## config.mk

```make
export PLATFORM = ihp-sg13g2
export DESIGN_NAME = truth_table_sweeper
export DESIGN_NICKNAME = d
export VERILOG_FILES = /design/src/rtl/truth_table_sweeper_pkg.sv /design/src/rtl/truth_table_sweeper_settle_counter.sv /design/src/rtl/truth_table_sweeper.sv
export SDC_FILE = /design/constraint.sdc
export NUM_CORES = 1
export LEC_CHECK = 0
export BUFFER_PORTS_ARGS = -buffer_cell sg13g2_buf_2
export CAP_MARGIN = 20
export CORE_MARGIN = 20
export CORE_UTILIZATION = 61
export CTS_BUF_LIST = sg13g2_buf_2
export CTS_CLUSTER_SIZE = 5
export DETAILED_ROUTE_END_ITERATION = 8
export PLACE_DENSITY = 0.95
export REMOVE_ABC_BUFFERS = 1
export SLEW_MARGIN = 30
export SYNTH_ARGS = -nofsm -noshare
export SYNTH_HDL_FRONTEND = slang
export SYNTH_SLANG_ARGS = --single-unit
```

## constraint.sdc

```tcl
create_clock -name clk -period 2.49 [get_ports clk]
set_clock_uncertainty 0.1 [all_clocks]
set_input_delay 0.249 -clock clk [delete_from_list [all_inputs] [get_ports clk]]
set_output_delay 0.249 -clock clk [all_outputs]
set_load 0.05 [all_outputs]
```

## src/rtl/truth_table_sweeper_pkg.sv

```systemverilog
// rtl/truth_table_sweeper_pkg.sv - shared constants, state encodings and helpers for the truth-table sweeper
//
// Purpose: holds the FSM state encodings, the settle counter width and the
// vector-count derivation used by the sweeper top and its settle counter.
// Ports: none (package).

package truth_table_sweeper_pkg;

  // Settle counter width; covers SETTLE_CYCLES up to 15.
  localparam int CNT_W = 4;

  // FSM state encodings.
  localparam logic [1:0] ST_IDLE   = 2'd0;
  localparam logic [1:0] ST_SETTLE = 2'd1;
  localparam logic [1:0] ST_SAMPLE = 2'd2;
  localparam logic [1:0] ST_DONE   = 2'd3;

  // Number of input combinations for a block with n inputs.
  function automatic int num_vec(input int n);
    return 1 << n;
  endfunction

endpackage

```

## src/rtl/truth_table_sweeper_settle_counter.sv

```systemverilog
// rtl/truth_table_sweeper_settle_counter.sv - per-vector settle counter with terminal-count flag
//
// Purpose: counts the cycles a vector has been held in SETTLE and flags the
// last one so the FSM can move to SAMPLE.
// Ports:
//   clk    - clock, rising edge
//   rst_n  - synchronous active-low reset
//   clr_i  - clear the count to zero (has priority over inc_i)
//   inc_i  - increment the count
//   tc_o   - count equals SETTLE_CYCLES-1

module sweep_settle_counter
  import truth_table_sweeper_pkg::*;
#(
  parameter int SETTLE_CYCLES = 2
) (
  input  logic clk,
  input  logic rst_n,
  input  logic clr_i,
  input  logic inc_i,
  output logic tc_o
);

  localparam logic [CNT_W-1:0] TC_VAL = CNT_W'(SETTLE_CYCLES - 1);

  logic [CNT_W-1:0] cnt_q;
  logic [CNT_W-1:0] cnt_d;

  always_comb begin
    cnt_d = cnt_q;
    if (clr_i) begin
      cnt_d = '0;
    end else if (inc_i) begin
      cnt_d = cnt_q + 1'b1;
    end
  end

  always_ff @(posedge clk) begin
    if (!rst_n) begin
      cnt_q <= '0;
    end else begin
      cnt_q <= cnt_d;
    end
  end

  assign tc_o = (cnt_q == TC_VAL);

endmodule

```

## src/rtl/truth_table_sweeper.sv

```systemverilog
// rtl/truth_table_sweeper.sv - exhaustive input sweeper and truth-table checker for a small logic block
//
// Purpose: on start, drives every input vector of the attached combinational
// block in ascending order, holds each for SETTLE_CYCLES cycles, samples the
// block output into table_out and compares it with the expected table.
// Ports:
//   clk          - clock, rising edge
//   rst_n        - synchronous active-low reset
//   start        - sweep request, accepted only in IDLE without abort
//   abort        - cancel a sweep in progress; blocks a same-cycle start
//   expected     - expected truth table, latched at start accept
//   f_in         - output of the driven logic block
//   vec_out      - currently applied input vector
//   busy         - sweep in progress
//   done         - one-cycle completion pulse
//   table_out    - captured truth table
//   result_valid - table_out/pass/first_fail reflect a completed sweep
//   pass         - captured table matched the expected table
//   first_fail   - lowest mismatching vector index (0 on pass)

module truth_table_sweeper
  import truth_table_sweeper_pkg::*;
#(
  parameter int NUM_IN        = 4,
  parameter int SETTLE_CYCLES = 2
) (
  input  logic                              clk,
  input  logic                              rst_n,
  input  logic                              start,
  input  logic                              abort,
  input  logic [num_vec(NUM_IN)-1:0]        expected,
  input  logic                              f_in,
  output logic [NUM_IN-1:0]                 vec_out,
  output logic                              busy,
  output logic                              done,
  output logic [num_vec(NUM_IN)-1:0]        table_out,
  output logic                              result_valid,
  output logic                              pass,
  output logic [NUM_IN-1:0]                 first_fail
);

  localparam int                NUM_VEC  = num_vec(NUM_IN);
  localparam logic [NUM_IN-1:0] LAST_IDX = NUM_IN'(NUM_VEC - 1);

  logic [1:0]         state_q, state_d;
  logic [NUM_IN-1:0]  idx_q, idx_d;
  logic               busy_q, busy_d;
  logic               done_q, done_d;
  logic [NUM_VEC-1:0] table_q, table_d;
  logic [NUM_VEC-1:0] exp_q, exp_d;
  logic               rv_q, rv_d;
  logic               pass_q, pass_d;
  logic [NUM_IN-1:0]  ff_q, ff_d;
  logic               fail_q, fail_d;
  logic               cnt_clr;
  logic               cnt_inc;
  logic               cnt_tc;

  sweep_settle_counter #(
    .SETTLE_CYCLES (SETTLE_CYCLES)
  ) u_settle (
    .clk   (clk),
    .rst_n (rst_n),
    .clr_i (cnt_clr),
    .inc_i (cnt_inc),
    .tc_o  (cnt_tc)
  );

  always_comb begin
    state_d = state_q;
    idx_d   = idx_q;
    busy_d  = busy_q;
    done_d  = 1'b0;
    table_d = table_q;
    exp_d   = exp_q;
    rv_d    = rv_q;
    pass_d  = pass_q;
    ff_d    = ff_q;
    fail_d  = fail_q;
    cnt_clr = 1'b0;
    cnt_inc = 1'b0;

    case (state_q)
      ST_IDLE: begin
        if (start && !abort) begin
          exp_d   = expected;
          table_d = '0;
          rv_d    = 1'b0;
          fail_d  = 1'b0;
          ff_d    = '0;
          idx_d   = '0;
          cnt_clr = 1'b1;
          busy_d  = 1'b1;
          state_d = ST_SETTLE;
        end
      end

      ST_SETTLE: begin
        if (abort) begin
          state_d = ST_IDLE;
          idx_d   = '0;
          busy_d  = 1'b0;
          cnt_clr = 1'b1;
        end else if (cnt_tc) begin
          state_d = ST_SAMPLE;
        end else begin
          cnt_inc = 1'b1;
        end
      end

      ST_SAMPLE: begin
        if (abort) begin
          // Abort wins over the sample: the partial table keeps only
          // vectors that completed before this cycle.
          state_d = ST_IDLE;
          idx_d   = '0;
          busy_d  = 1'b0;
          cnt_clr = 1'b1;
        end else begin
          table_d[idx_q] = f_in;
          if ((f_in != exp_q[idx_q]) && !fail_q) begin
            ff_d   = idx_q;
            fail_d = 1'b1;
          end
          // Terminal check before increment keeps idx from wrapping.
          if (idx_q == LAST_IDX) begin
            state_d = ST_DONE;
          end else begin
            idx_d   = idx_q + 1'b1;
            cnt_clr = 1'b1;
            state_d = ST_SETTLE;
          end
        end
      end

      ST_DONE: begin
        done_d  = 1'b1;
        rv_d    = 1'b1;
        pass_d  = ~fail_q;
        busy_d  = 1'b0;
        state_d = ST_IDLE;
      end

      default: begin
        state_d = ST_IDLE;
      end
    endcase
  end

  always_ff @(posedge clk) begin
    if (!rst_n) begin
      state_q <= ST_IDLE;
      idx_q   <= '0;
      busy_q  <= 1'b0;
      done_q  <= 1'b0;
      table_q <= '0;
      exp_q   <= '0;
      rv_q    <= 1'b0;
      pass_q  <= 1'b0;
      ff_q    <= '0;
      fail_q  <= 1'b0;
    end else begin
      state_q <= state_d;
      idx_q   <= idx_d;
      busy_q  <= busy_d;
      done_q  <= done_d;
      table_q <= table_d;
      exp_q   <= exp_d;
      rv_q    <= rv_d;
      pass_q  <= pass_d;
      ff_q    <= ff_d;
      fail_q  <= fail_d;
    end
  end

  // The applied vector is the sample index itself.
  assign vec_out      = idx_q;
  assign busy         = busy_q;
  assign done         = done_q;
  assign table_out    = table_q;
  assign result_valid = rv_q;
  assign pass         = pass_q;
  assign first_fail   = ff_q;

endmodule

```

=== Word level (Yosys, flattened, before mapping) ===
Cells that the tools add are included.

* Reductions and logical operators: 18
* Bitwise logic cells: 2
* Eq/ne operators: 13
* Order comparisons: 2
* Add/subtract/negate cells: 2
* Multiplexer cells: 39

{| class="wikitable"
|+ Operator list
! kind !! count
|-
| $mux W16 || 2
|-
| $pmux W16 S2 || 1
|-
| $mux W4 || 6
|-
| $bwmux W16 || 1
|-
| $mux W1 || 15
|-
| $pmux W4 S3 || 1
|-
| $mux W2 || 5
|-
| $add A4 B1 Y4 const B || 2
|-
| $ne A2 B2 Y1 const B || 4
|-
| $pmux W2 S4 || 1
|-
| $pmux W4 S2 || 1
|-
| $reduce_and A2 Y1 || 4
|-
| $reduce_and A4 Y1 || 2
|-
| $ne A3 B3 Y1 const B || 2
|-
| $pmux W1 S3 || 2
|-
| $lt A4 B5 Y1 const B || 1
|-
| $bmux W1 S4 || 1
|-
| $demux W1 S4 || 1
|-
| $eq A2 B2 Y1 const B || 2
|-
| $eq A4 B1 Y1 const B || 1
|-
| $eq A4 B4 Y1 const B || 1
|-
| $ge A4 B1 Y1 const B || 1
|-
| $pmux W1 S2 || 2
|-
| $reduce_bool A2 Y1 || 2
|-
| other kinds (10) || 15
|}

* Flip-flop bits (word level): 51
* Output and inout port bits: 28

=== Longest topological paths before layout ===
Gate-level depths: netlist of run 1.

* Word-level depth: 7
* Depth in mapped cells: 8
* Gate-level depth less buffers: 6

=== By module ===
A second synthesis of run 1 with hierarchy kept.

* Cells, all modules: 291
* Area, all modules: 5196.3 sq um

{| class="wikitable"
|+ By module, submodules not included
! module !! sequential area each (sq um) !! instances !! cells each !! area an instance (sq um)
|-
| truth_table_sweeper || 2302.5 || 1 || 272 || 4853.3
|-
| sweep_settle_counter || 196.0 || 1 || 19 || 342.9
|}

=== Worst setup path before layout of run 1 ===
OpenSTA, ideal clock, no wires.

* Path type: reg-to-reg
* Start: reg idx_q[0], in the netlist vec_out[0]
* End: reg ff_q[3], in the netlist first_fail[3]
* Path slack: 0.826 ns
* Stages on the path, launching flop included: 9
* Setup time: 0.120 ns
* Data arrival time: 1.444 ns
* Required time: 2.270 ns
* Path through: dfrbpq_1 > buf_16 > buf_16 > mux4_1 > mux4_1 > xnor2_1 > o21ai_1 > a21oi_1 > a21o_1

* Word-level cells in the longest chain between the ends: 6

{| class="wikitable"
|+ Ends and longest elaborated chain
! element !! RTL line !! source
|-
| start, declared || truth_table_sweeper.sv:46 || <nowiki>logic [NUM_IN-1:0] idx_q, idx_d;</nowiki>
|-
| start signal, assigned || truth_table_sweeper.sv:164 || <nowiki>idx_q <= idx_d;</nowiki>
|-
| $bmux W1 S4 || truth_table_sweeper.sv:121 || <nowiki>if ((f_in != exp_q[idx_q]) && !fail_q) begin</nowiki>
|-
| $mux W1 (implied by the code) || truth_table_sweeper.sv:121 ||
|-
| $ne A1 B1 Y1 || truth_table_sweeper.sv:121 ||
|-
| $logic_and A1 B1 Y1 || truth_table_sweeper.sv:121 ||
|-
| $ne A2 B2 Y1 (no source line) || n/a ||
|-
| $reduce_and A4 Y1 (no source line) || n/a ||
|-
| end signal, assigned || truth_table_sweeper.sv:160 || <nowiki>ff_q <= '0;</nowiki>
|-
| end signal, assigned || truth_table_sweeper.sv:171 || <nowiki>ff_q <= ff_d;</nowiki>
|-
| end, declared || truth_table_sweeper.sv:53 || <nowiki>logic [NUM_IN-1:0] ff_q, ff_d;</nowiki>
|}

No other way between the ends. The select of a mux whose other input is x is not followed.
A chain may end at the register's enable or synchronous reset.

=== Worst setup path after layout of run 1 ===
* Start: reg idx_q[2], in the netlist vec_out[2]
* End: reg ff_q[0], in the netlist first_fail[0]

The elaborated chain is that of the path after synthesis.

==> impl_metrics.py, run 1 <==
metrics = {
    "run_status": {
        "status": "completed",
    },
    "worst_setup_path": {
        "crit_top_cell": "mux4_1",
        "worst_path_largest_cell_delay_ns": 0.26,
        "crit_type": "flip-flop to flip-flop",
        "slowest_stage": "dfrbpq_1",
        "critical_path.top_delay_family": "compound AO/OA/AOI/OAI gates",
        "worst-path-max-fanout": 8,
        "cp_num_buf_inv": 1,
        "cp.required_ns": 2.54,
        "endpoint_kind": "flip-flop",
        "crit_chain": "buf_1, mux4_1, mux4_1, xnor2_1, o21ai_1, a21oi_1, a21o_1",
        "crit_arrival_ns": 1.70,
        "start_kind": "flip-flop",
    },
    "timing": {
        "maxSlewHeadroom": 0.824,
        "hold_viol_final": 0,
        "setup_tns_ns": 0,
        "holdWs_ns": 0.0786,
        "drv_fanout": 0,
        "finalWorstSetupSlack_ns": 0.839,
        "fin_crit_sh": 0.663,
        "setup_violations": 0,
        "fmax_mhz": 606,
        "rsz0062_at_grt": "no",
        "fin_crit_ns": 1.65,
        "drv_slew": 0,
        "tightest_slew_ns": 0.440,
    },
    "power": {
        "swShare": 0.155,
        "pwr-share-comb": 0.069,
        "cellInternalPower_mw": 1.24,
        "power-per-cell-area_mw_per_mm2": 261,
        "clkPwrFrac": 0.165,
        "power.switching_uw": 228,
        "p_leak_nw": 139,
        "seqPwrFrac": 0.767,
        "total_power_mw": 1.47,
        "ir_worst_vdd_mv": 3.19,
    },
    "detailed_routing": {
        "dr.first_iter.drc_count": 124,
        "metal2_length_um": 4440,
        "dr_wl_metal4_um": 395,
        "drc": 0,
        "routed_via_density": 5.60,
        "final_antenna_net_count": 0,
        "wirelength_um": 8520,
        "wire_per_inst_um": 22.4,
        "drt_first_pass_iters": 4,
        "routed-wl-metal3_um": 3680,
        "via_count": 2127,
    },
    "yosys": {
        "yosys.area.top_type": "dfrbpq_1",
        "ys_warn_count": 1,
        "synth_area_leaders": "dfrbpq_1 (52%), mux2_1 (6.4%), a21oi_1 (4.9%)",
        "synthFlopType": "dfrbpq_1",
        "ys_types": 29,
        "yosysMostFrequentCell": "dfrbpq_1",
        "syn_inst": 270,
        "synth_common_cells": "dfrbpq_1 (51), a21oi_1 (26), nor2_1 (26)",
        "ys_ff_latch": 51,
        "synth-seq-area-share": 0.518,
        "synth.top_cell.area_share": 0.518,
        "syn-mean-instance-area_um2": 17.9,
        "netlist_area_mm2": 0.00483,
    },
    "finish": {
        "syn2layout_area_growth_pct": 16.8,
        "antenna_cells": 0,
        "seqCellArea_mm2": 0.00250,
        "multiInputGateArea_mm2": 0.00209,
        "drive_gt1_frac": 0.155,
        "nets": 398,
        "final_cells": 380,
        "nFillCells": 293,
    },
    "global_route": {
        "grt_pass1_wl_um": 13100,
        "grt_max_degree": 9,
        "grt_use_total": 0.0717,
        "grt_overflow_total": 0,
        "antenna_found_initial": 0,
        "grt_pass1_vias": 2124,
    },
    "cts": {
        "ctsResizeCount": 0,
        "cts_root_buffer": "buf_2",
        "clk_latency_ns": 0.26,
        "cts_sinks": 51,
        "cts_buffers": 9,
        "hold_buffers": 0,
        "htreeDepth": 3,
        "post-cts-setup-buffer-count": 0,
        "clock_path_buffers": 2,
        "cts.reportedPaths.clkPinSlew_ns": 0.07,
        "cts_tree": "done",
    },
    "place": {
        "portBuffers": 48,
        "preCtsSetupSlack_ns": 0.763,
        "gp_congestion": 0.518,
        "dp_hpwl_um": 6790,
        "place_inst": 366,
    },
    "floorplanning": {
        "die_x_um": 129,
        "die_h_um": 129,
        "tapCellCount": 0,
        "ios": 49,
        "fp.dieArea_mm2": 0.0166,
        "core_mm2": 0.00734,
        "num_rows": 22,
        "initial_core_util": 0.657,
    },
    "job": {
        "drv_cap": 0,
    },
    "worst_hold_path": {
        "hold_path_class": "primary input to flip-flop",
    },
}
-- registers in the layout (all words and copies together) (netlist names) --
register and count:
table_out 16, exp_q 16, first_fail 4, fail_q 1, done 1, result_valid 1
vec_out 4, state_q 2, busy 1, pass 1, u_settle.cnt_q 4
-- cell usage in the layout (no fill, tap or decap) --
| master | n |
|---|---|
| nand3_1 | 25 |
| nor3_2 | 1 |
| nand2_1 | 19 |
| o21ai_1 | 11 |
| nor2b_1 | 8 |
| a221oi_1 | 1 |
| buf_1 | 15 |
| nor3_1 | 3 |
| or4_1 | 1 |
| or2_1 | 7 |
| nor4_2 | 1 |
| a21oi_1 | 26 |
| nor2_1 | 26 |
| mux4_1 | 5 |
| xnor2_1 | 1 |
| and2_1 | 18 |
| dfrbpq_1 | 51 |
| buf_2 | 57 |
| inv_1 | 10 |
| mux2_1 | 17 |
| a21o_1 | 6 |
| nor4_1 | 1 |
| nand3b_1 | 2 |
| xor2_1 | 3 |
| a22oi_1 | 4 |
| tiehi | 51 |
| nand4_1 | 2 |
| nand2b_1 | 8 |
-- per-stage QoR --
| stage | cell area [um2] | util |
|---|---|---|
| floorplan | 4990 | - |
| global placement | 5530 | 0.753 |
| detailed placement | 5530 | 0.753 |
| CTS | 5640 | 0.768 |
| global route | 5640 | 0.768 |
| finish | 5640 | 0.768 |
-- layer usage --
metal   track usage  up-vias  part of all wire
Metal5            0        -                 0
Metal4      0.00230        0             0.046
Metal3        0.107       53              0.43
Metal2        0.187      931              0.52
Metal1            -     1143                 -
-- cells by family after synthesis --
kind of cell           after synthesis  share of synthesized area
AO/OA/AOI/OAI                       48                     0.0973
XOR/XNOR                             4                     0.0120
buffers and inverters               22                     0.0477
flip-flops                          51                      0.518
multiplexers                        22                      0.103
other                                1                    0.00150
AND/OR/NAND/NOR                    122                      0.220
-- layout make-up --
class	count	share of cell area
Sequential cell	51	0.443
Inverter	5	0.00483
Multi-Input combinational cell	196	0.371
Clock buffer	9	0.0145
Timing Repair Buffer	63	0.0965
Tie cell	51	0.0656
Clock inverter	5	0.00483
-- worst register-to-register path, stage delays in order, from the launching register on --
cell and delay [ns]:
dfrbpq_1 0.26, buf_1 0.22, mux4_1 0.18, mux4_1 0.20
xnor2_1 0.14, o21ai_1 0.22, a21oi_1 0.12, a21o_1 0.12
-- power groups by stage --
stage | clock (mW) | combinational, mW | sequential, mW
after global placement | 0 | 0.0957 | 1.15
final | 0.242 | 0.101 | 1.13
after detailed placement | 0 | 0.0991 | 1.15
after floorplan | 0 | 0.0655 | 1.15
after CTS | 0.250 | 0.0993 | 1.13
after global routing | 0.276 | 0.111 | 1.12
-- worst paths after layout --
kind	startpoint	endpoint	slack, ns	depth (start not counted)
max	vec_out[2]	first_fail[0]	0.84	7
max reg2reg	vec_out[2]	first_fail[0]	0.84	7
min	rst_n	exp_q[14]	0.08	2
min reg2reg	table_out[4]	table_out[4]	0.21	2
(Power assumes the default switching activity.)
==> inputs of run 2 (changes only) <==
--- a/config.mk
+++ b/config.mk
@@ -5,14 +5,15 @@
 export SDC_FILE = /design/constraint.sdc
 export NUM_CORES = 1
 export LEC_CHECK = 0
+export ABC_AREA = 1
 export BUFFER_PORTS_ARGS = -buffer_cell sg13g2_buf_2
 export CAP_MARGIN = 20
 export CORE_MARGIN = 20
-export CORE_UTILIZATION = 61
+export CORE_UTILIZATION = 57
 export CTS_BUF_LIST = sg13g2_buf_2
 export CTS_CLUSTER_SIZE = 5
 export DETAILED_ROUTE_END_ITERATION = 8
-export PLACE_DENSITY = 0.95
+export PLACE_DENSITY = 0.94
 export REMOVE_ABC_BUFFERS = 1
 export SLEW_MARGIN = 30
 export SYNTH_ARGS = -nofsm -noshare
==> constraint.sdc (replaced) <==
create_clock -name clk -period 1.65 [get_ports clk]
set_clock_uncertainty 0.1 [all_clocks]
set_input_delay 0.165 -clock clk [delete_from_list [all_inputs] [get_ports clk]]
set_output_delay 0.165 -clock clk [all_outputs]
set_load 0.05 [all_outputs]
==> impl_metrics.py, run 2 <==
metrics = {
    "run_status": {
        "status": "completed",
    },
    "yosys": {
        "ys_warn_count": 1,
        "syn-mean-instance-area_um2": 14.9,
        "synth-seq-area-share": 0.520,
        "synth.top_cell.area_share": 0.520,
        "netlist_area_mm2": 0.00480,
        "synth_common_cells": "nand2_1 (57), dfrbpq_1 (51), inv_1 (37)",
        "ys_ff_latch": 51,
        "yosys.area.top_type": "dfrbpq_1",
        "synth_area_leaders": "dfrbpq_1 (52%), nand2_1 (8.6%), nor2_1 (5.4%)",
        "yosysMostFrequentCell": "nand2_1",
        "synthFlopType": "dfrbpq_1",
        "syn_inst": 322,
        "ys_types": 28,
    },
    "global_route": {
        "grt_pass1_vias": 2449,
        "grt_pass1_wl_um": 15000,
        "grt_use_total": 0.0757,
        "grt_overflow_total": 0,
        "grt_max_degree": 9,
        "antenna_found_initial": 0,
    },
    "worst_setup_path": {
        "crit_type": "flip-flop to flip-flop",
        "crit_arrival_ns": 1.54,
        "reg2reg_from": "vec_out[0]",
        "setup.worst_path.end": "first_fail[1]",
        "critical_path.top_delay_family": "simple AND/OR/NAND/NOR gates",
        "crit_cells": 13,
        "reg2reg_slack_ns": 0.15,
        "worst-path-max-fanout": 6,
        "worst_path_largest_cell_delay_ns": 0.23,
        "cp-startpoint": "vec_out[0]",
        "rr_endpoint": "first_fail[1]",
        "cp_num_buf_inv": 1,
        "r2r_cells": 13,
        "start_kind": "flip-flop",
        "endpoint_kind": "flip-flop",
        "slowest_stage": "dfrbpq_2",
        "cp.required_ns": 1.70,
        "crit_chain": "buf_1, nor2_2, nand2_1, nand2_1, nor2_1, nor2_1, nor2_2, nand3_1, nand3_1, nand2_2, nand2_2, nand2b_2, nor2b_2",
    },
    "timing": {
        "setup_violations": 0,
        "drv_slew": 0,
        "finalWorstSetupSlack_ns": 0.155,
        "maxSlewHeadroom": 0.856,
        "tightest_slew_ns": 0.362,
        "fmax_mhz": 669,
        "rsz0062_at_grt": "no",
        "fin_crit_sh": 0.906,
        "setup_tns_ns": 0,
        "hold_viol_final": 0,
        "drv_fanout": 0,
        "fin_crit_ns": 1.50,
    },
    "detailed_routing": {
        "drt_first_pass_iters": 4,
        "drc": 0,
        "via_count": 2467,
        "wire_per_inst_um": 20.8,
        "final_antenna_net_count": 0,
        "wirelength_um": 9530,
        "routed_via_density": 5.37,
        "dr.first_iter.drc_count": 161,
    },
    "place": {
        "portBuffers": 48,
        "preCtsSetupSlack_ns": 0.126,
        "dp_hpwl_um": 7280,
        "gp_congestion": 0.493,
    },
    "job": {
        "drv_cap": 0,
    },
    "cts": {
        "cts.reportedPaths.clkPinSlew_ns": 0.09,
        "clk_latency_ns": 0.27,
        "htreeDepth": 3,
        "cts_tree": "done",
        "cts_buffers": 9,
        "cts_sinks": 51,
        "clock_path_buffers": 2,
        "cts_root_buffer": "buf_2",
    },
    "finish": {
        "syn2layout_area_growth_pct": 24.7,
        "antenna_cells": 0,
        "layout_common_cells": "buf_2 (58), nand2_1 (57), tiehi (51)",
        "nets": 477,
        "drive_gt1_frac": 0.179,
        "layout_commonest_cell": "buf_2",
    },
    "floorplanning": {
        "fp.dieArea_mm2": 0.0174,
        "tapCellCount": 0,
        "initial_core_util": 0.606,
        "die_h_um": 132,
        "ios": 49,
        "core_mm2": 0.00793,
        "num_rows": 23,
        "die_x_um": 132,
    },
    "power": {
        "power-per-cell-area_mw_per_mm2": 388,
        "p_leak_nw": 157,
        "ir_worst_vdd_mv": 7.12,
    },
    "worst_hold_path": {
        "hold_path_class": "primary input to flip-flop",
    },
}
-- run 2: changes by cell type after synthesis, moves of 8 or more --
cell	before	now
a22oi_1	4	15
and2_1	18	0
inv_1	5	37
mux2_1	17	0
nand2_1	19	57
nor2_1	26	36
nor3_1	3	11
o21ai_1	11	22
-- run 2: worst min path at each step --
| stage | startpoint | to | slack, ns | depth (start not counted) |
|---|---|---|---|---|
| 3_5_place_dp | exp_q[3] | exp_q[3] | 0.18 | 2 |
| 3_3_place_gp | exp_q[7] | exp_q[7] | 0.18 | 2 |
| 6_report | rst_n | vec_out[1] | 0.04 | 3 |
| 5_1_grt | rst_n | vec_out[1] | 0.02 | 3 |
| 4_1_cts | expected[8] | exp_q[8] | 0.001 | 3 |
| 2_1_floorplan | rst_n | exp_q[0] | 0.15 | 2 |
-- run 2: repair_timing --
item                                   4_1_cts  5_1_grt
setup endpoints to repair                    0        5
hold buffers                                14        2
resized for setup                            0        4
setup buffers                                0        3
endpoints found under the hold margin       14        2
-- run 2: cells by family after synthesis --
| family | share of synthesized area |
|---|---|
| other | 0.00151 |
| buffers and inverters | 0.0835 |
| AND/OR/NAND/NOR | 0.260 |
| AO/OA/AOI/OAI | 0.132 |
| XOR/XNOR | 0.00302 |
| flip-flops | 0.520 |
-- run 2: worst min-delay path: stages --
cell and delay [ns]:
buf_2 0.06, inv_1 0.09, nor2_1 0.07
-- run 2: report_power, final --
group | internal (mW) | total [mW] | switching [mW]
sequential | 1.71 | 1.72 | 0.0150
clock | 0.118 | 0.379 | 0.261
combinational | 0.0885 | 0.222 | 0.133
total | 1.91 | 2.32 | 0.409
-- run 2: layout make-up --
type | instances | area, um2
tie | 51 | 370
clock inverter | 5 | 27.2
timing repair buffer | 86 | 865
sequential | 51 | 2500
fill | 347 | 1940
inverter | 41 | 245
multi-input combinational | 216 | 1900
clock buffer | 9 | 81.6
-- run 2: metal layers --
metal,global-route usage,vias up,wire length (um)
Metal5,0,-,13
Metal4,0.000810,2,422
Metal3,0.101,80,3750
Metal2,0.216,1080,5340
Metal1,-,1305,-
-- run 2: per-stage QoR --
step	hold WS, ns	power (mW)	cells	area, um2	utilization
after floorplan	0.152	1.88	359	5010	-
after global placement	0.176	1.94	426	5590	0.705
after detailed placement	0.180	1.95	426	5590	0.705
after CTS	0.00145	2.32	454	5920	0.747
after global routing	0.0219	2.39	459	5990	0.756
final	0.0412	2.32	459	5990	0.756
==> inputs of run 3 (changes only) <==
--- a/config.mk
+++ b/config.mk
@@ -8,8 +8,10 @@
 export ABC_AREA = 1
 export BUFFER_PORTS_ARGS = -buffer_cell sg13g2_buf_2
 export CAP_MARGIN = 20
+export CELL_PAD_IN_SITES_DETAIL_PLACEMENT = 0
+export CELL_PAD_IN_SITES_GLOBAL_PLACEMENT = 1
 export CORE_MARGIN = 20
-export CORE_UTILIZATION = 57
+export CORE_UTILIZATION = 45
 export CTS_BUF_LIST = sg13g2_buf_2
 export CTS_CLUSTER_SIZE = 5
 export DETAILED_ROUTE_END_ITERATION = 8
==> impl_metrics.py, run 3 (same netlist as run 2, synthesis figures left out) <==
metrics = {
    "finish": {
        "antenna_cells": 0,
        "layout_common_cells": "buf_2 (58), nand2_1 (57), tiehi (51)",
        "finalInstanceArea_mm2": 0.00601,
        "layout_commonest_cell": "buf_2",
        "final_cells": 460,
        "nets": 478,
        "syn2layout_area_growth_pct": 25.2,
        "drive_gt1_frac": 0.172,
    },
    "floorplanning": {
        "num_rows": 26,
        "core_mm2": 0.0101,
        "fp.dieArea_mm2": 0.0205,
        "ios": 49,
        "tapCellCount": 0,
        "die_h_um": 143,
        "die_x_um": 143,
        "initial_core_util": 0.476,
    },
    "worst_setup_path": {
        "cp-startpoint": "state_q[1]",
        "crit_type": "flip-flop to flip-flop",
        "crit_arrival_ns": 1.53,
        "reg2reg_from": "state_q[1]",
        "cp.required_ns": 1.68,
        "worst-path-max-fanout": 8,
        "endpoint_kind": "flip-flop",
        "start_kind": "flip-flop",
    },
    "timing": {
        "fin_crit_ns": 1.50,
        "setup_tns_ns": 0,
        "fmax_mhz": 665,
        "hold_viol_final": 0,
        "tightest_slew_ns": 0.295,
        "finalWorstSetupSlack_ns": 0.146,
        "drv_slew": 0,
        "setup_violations": 0,
        "drv_fanout": 0,
        "rsz0062_at_grt": "no",
        "maxSlewHeadroom": 0.882,
        "fin_crit_sh": 0.911,
    },
    "cts": {
        "clock_path_buffers": 2,
        "cts_buffers": 9,
        "cts_sinks": 51,
        "clk_latency_ns": 0.27,
        "htreeDepth": 3,
        "cts.reportedPaths.clkPinSlew_ns": 0.08,
        "post-cts-setup-buffer-count": 0,
        "cts_root_buffer": "buf_2",
        "cts_tree": "done",
    },
    "run_status": {
        "status": "completed",
    },
    "detailed_routing": {
        "drc": 0,
        "routed_via_density": 5.19,
        "dr.first_iter.drc_count": 97,
        "final_antenna_net_count": 0,
        "via_count": 2388,
        "wire_per_inst_um": 19.4,
        "wirelength_um": 8940,
        "drt_first_pass_iters": 4,
    },
    "global_route": {
        "grt_pass1_wl_um": 14200,
        "grt_overflow_total": 0,
        "grt_max_degree": 9,
        "grt_pass1_vias": 2435,
        "grt_use_total": 0.0618,
        "antenna_found_initial": 0,
    },
    "power": {
        "swShare": 0.175,
        "seqPwrFrac": 0.743,
        "clkPwrFrac": 0.164,
        "pwr-share-comb": 0.093,
        "ir_worst_vdd_mv": 5.09,
        "total_power_mw": 2.32,
        "power.switching_uw": 406,
        "power-per-cell-area_mw_per_mm2": 386,
        "p_leak_nw": 280,
        "cellInternalPower_mw": 1.91,
    },
    "place": {
        "dp_hpwl_um": 6970,
        "placed_area_mm2": 0.00559,
        "place_inst": 427,
        "portBuffers": 48,
        "gp_congestion": 0.488,
        "preCtsSetupSlack_ns": 0.177,
    },
    "job": {
        "drv_cap": 0,
    },
    "worst_hold_path": {
        "hp-start": "expected[2]",
        "hold_path_class": "primary input to flip-flop",
    },
}
## run 3: cell types whose count changed in the layout (fill, tap and decap cells not counted)
cell and delta:
dlygate4sd3_1 +3, buf_1 -1, buf_4 -1, dfrbpq_1 +1, dfrbpq_2 -1, nor2_1 +1
nor2_2 -1
## run 3: cell type report
| class | count | area, um2 |
|---|---|---|
| Clock inverter | 5 | 27.2 |
| Multi-Input combinational cell | 216 | 1900 |
| Timing Repair Buffer | 87 | 893 |
| Fill cell | 574 | 4080 |
| Clock buffer | 9 | 81.6 |
| Inverter | 41 | 245 |
| Sequential cell | 51 | 2500 |
| Tie cell | 51 | 370 |
## run 3: repair_timing
action	4_1_cts	5_1_grt
gates resized for setup	0	1
hold endpoints to repair	15	0
setup endpoints to repair	0	5
hold buffers	19	0
## run 3: worst max-delay path, cell delays in order, from the launching register on
cell	delay [ns]
dfrbpq_1	0.23
inv_2	0.04
nor2_2	0.13
inv_2	0.10
nor2_2	0.15
nor2_2	0.14
buf_1	0.16
nor3_1	0.15
nand2_1	0.08
a22oi_1	0.09
## run 3: metrics by stage
| stage | hold slack [ns] | util |
|---|---|---|
| 5_1_grt | 0.0217 | 0.596 |
| 3_3_place_gp | 0.178 | 0.554 |
| 6_report | 0.0255 | 0.596 |
| 2_1_floorplan | 0.152 | - |
| 3_5_place_dp | 0.181 | 0.554 |
| 4_1_cts | 0.0191 | 0.595 |
## run 3: final timing paths
kind	cells past startpoint	slack [ns]	to
min	3	0.03	exp_q[2]
max reg2reg	9	0.15	table_out[3]
min reg2reg	2	0.20	exp_q[11]
max	9	0.15	table_out[3]
## run 3: power groups by stage
| stage | Clock (mW) | Sequential (mW) | Combinational, mW |
|---|---|---|---|
| final | 0.382 | 1.72 | 0.216 |
| after global routing | 0.434 | 1.72 | 0.239 |
| after floorplan | 0 | 1.78 | 0.0991 |
| after detailed placement | 0 | 1.76 | 0.185 |
| after CTS | 0.394 | 1.72 | 0.213 |
| after global placement | 0 | 1.76 | 0.183 |
## run 3: routing by layer
metal | GRT usage | wire length, um | vias to the layer above
Metal1 | - | - | 1308
Metal2 | 0.159 | 4930 | 1057
Metal3 | 0.0956 | 3910 | 23
Metal4 | 0 | 97 | 0
Metal5 | 0 | 0 | -
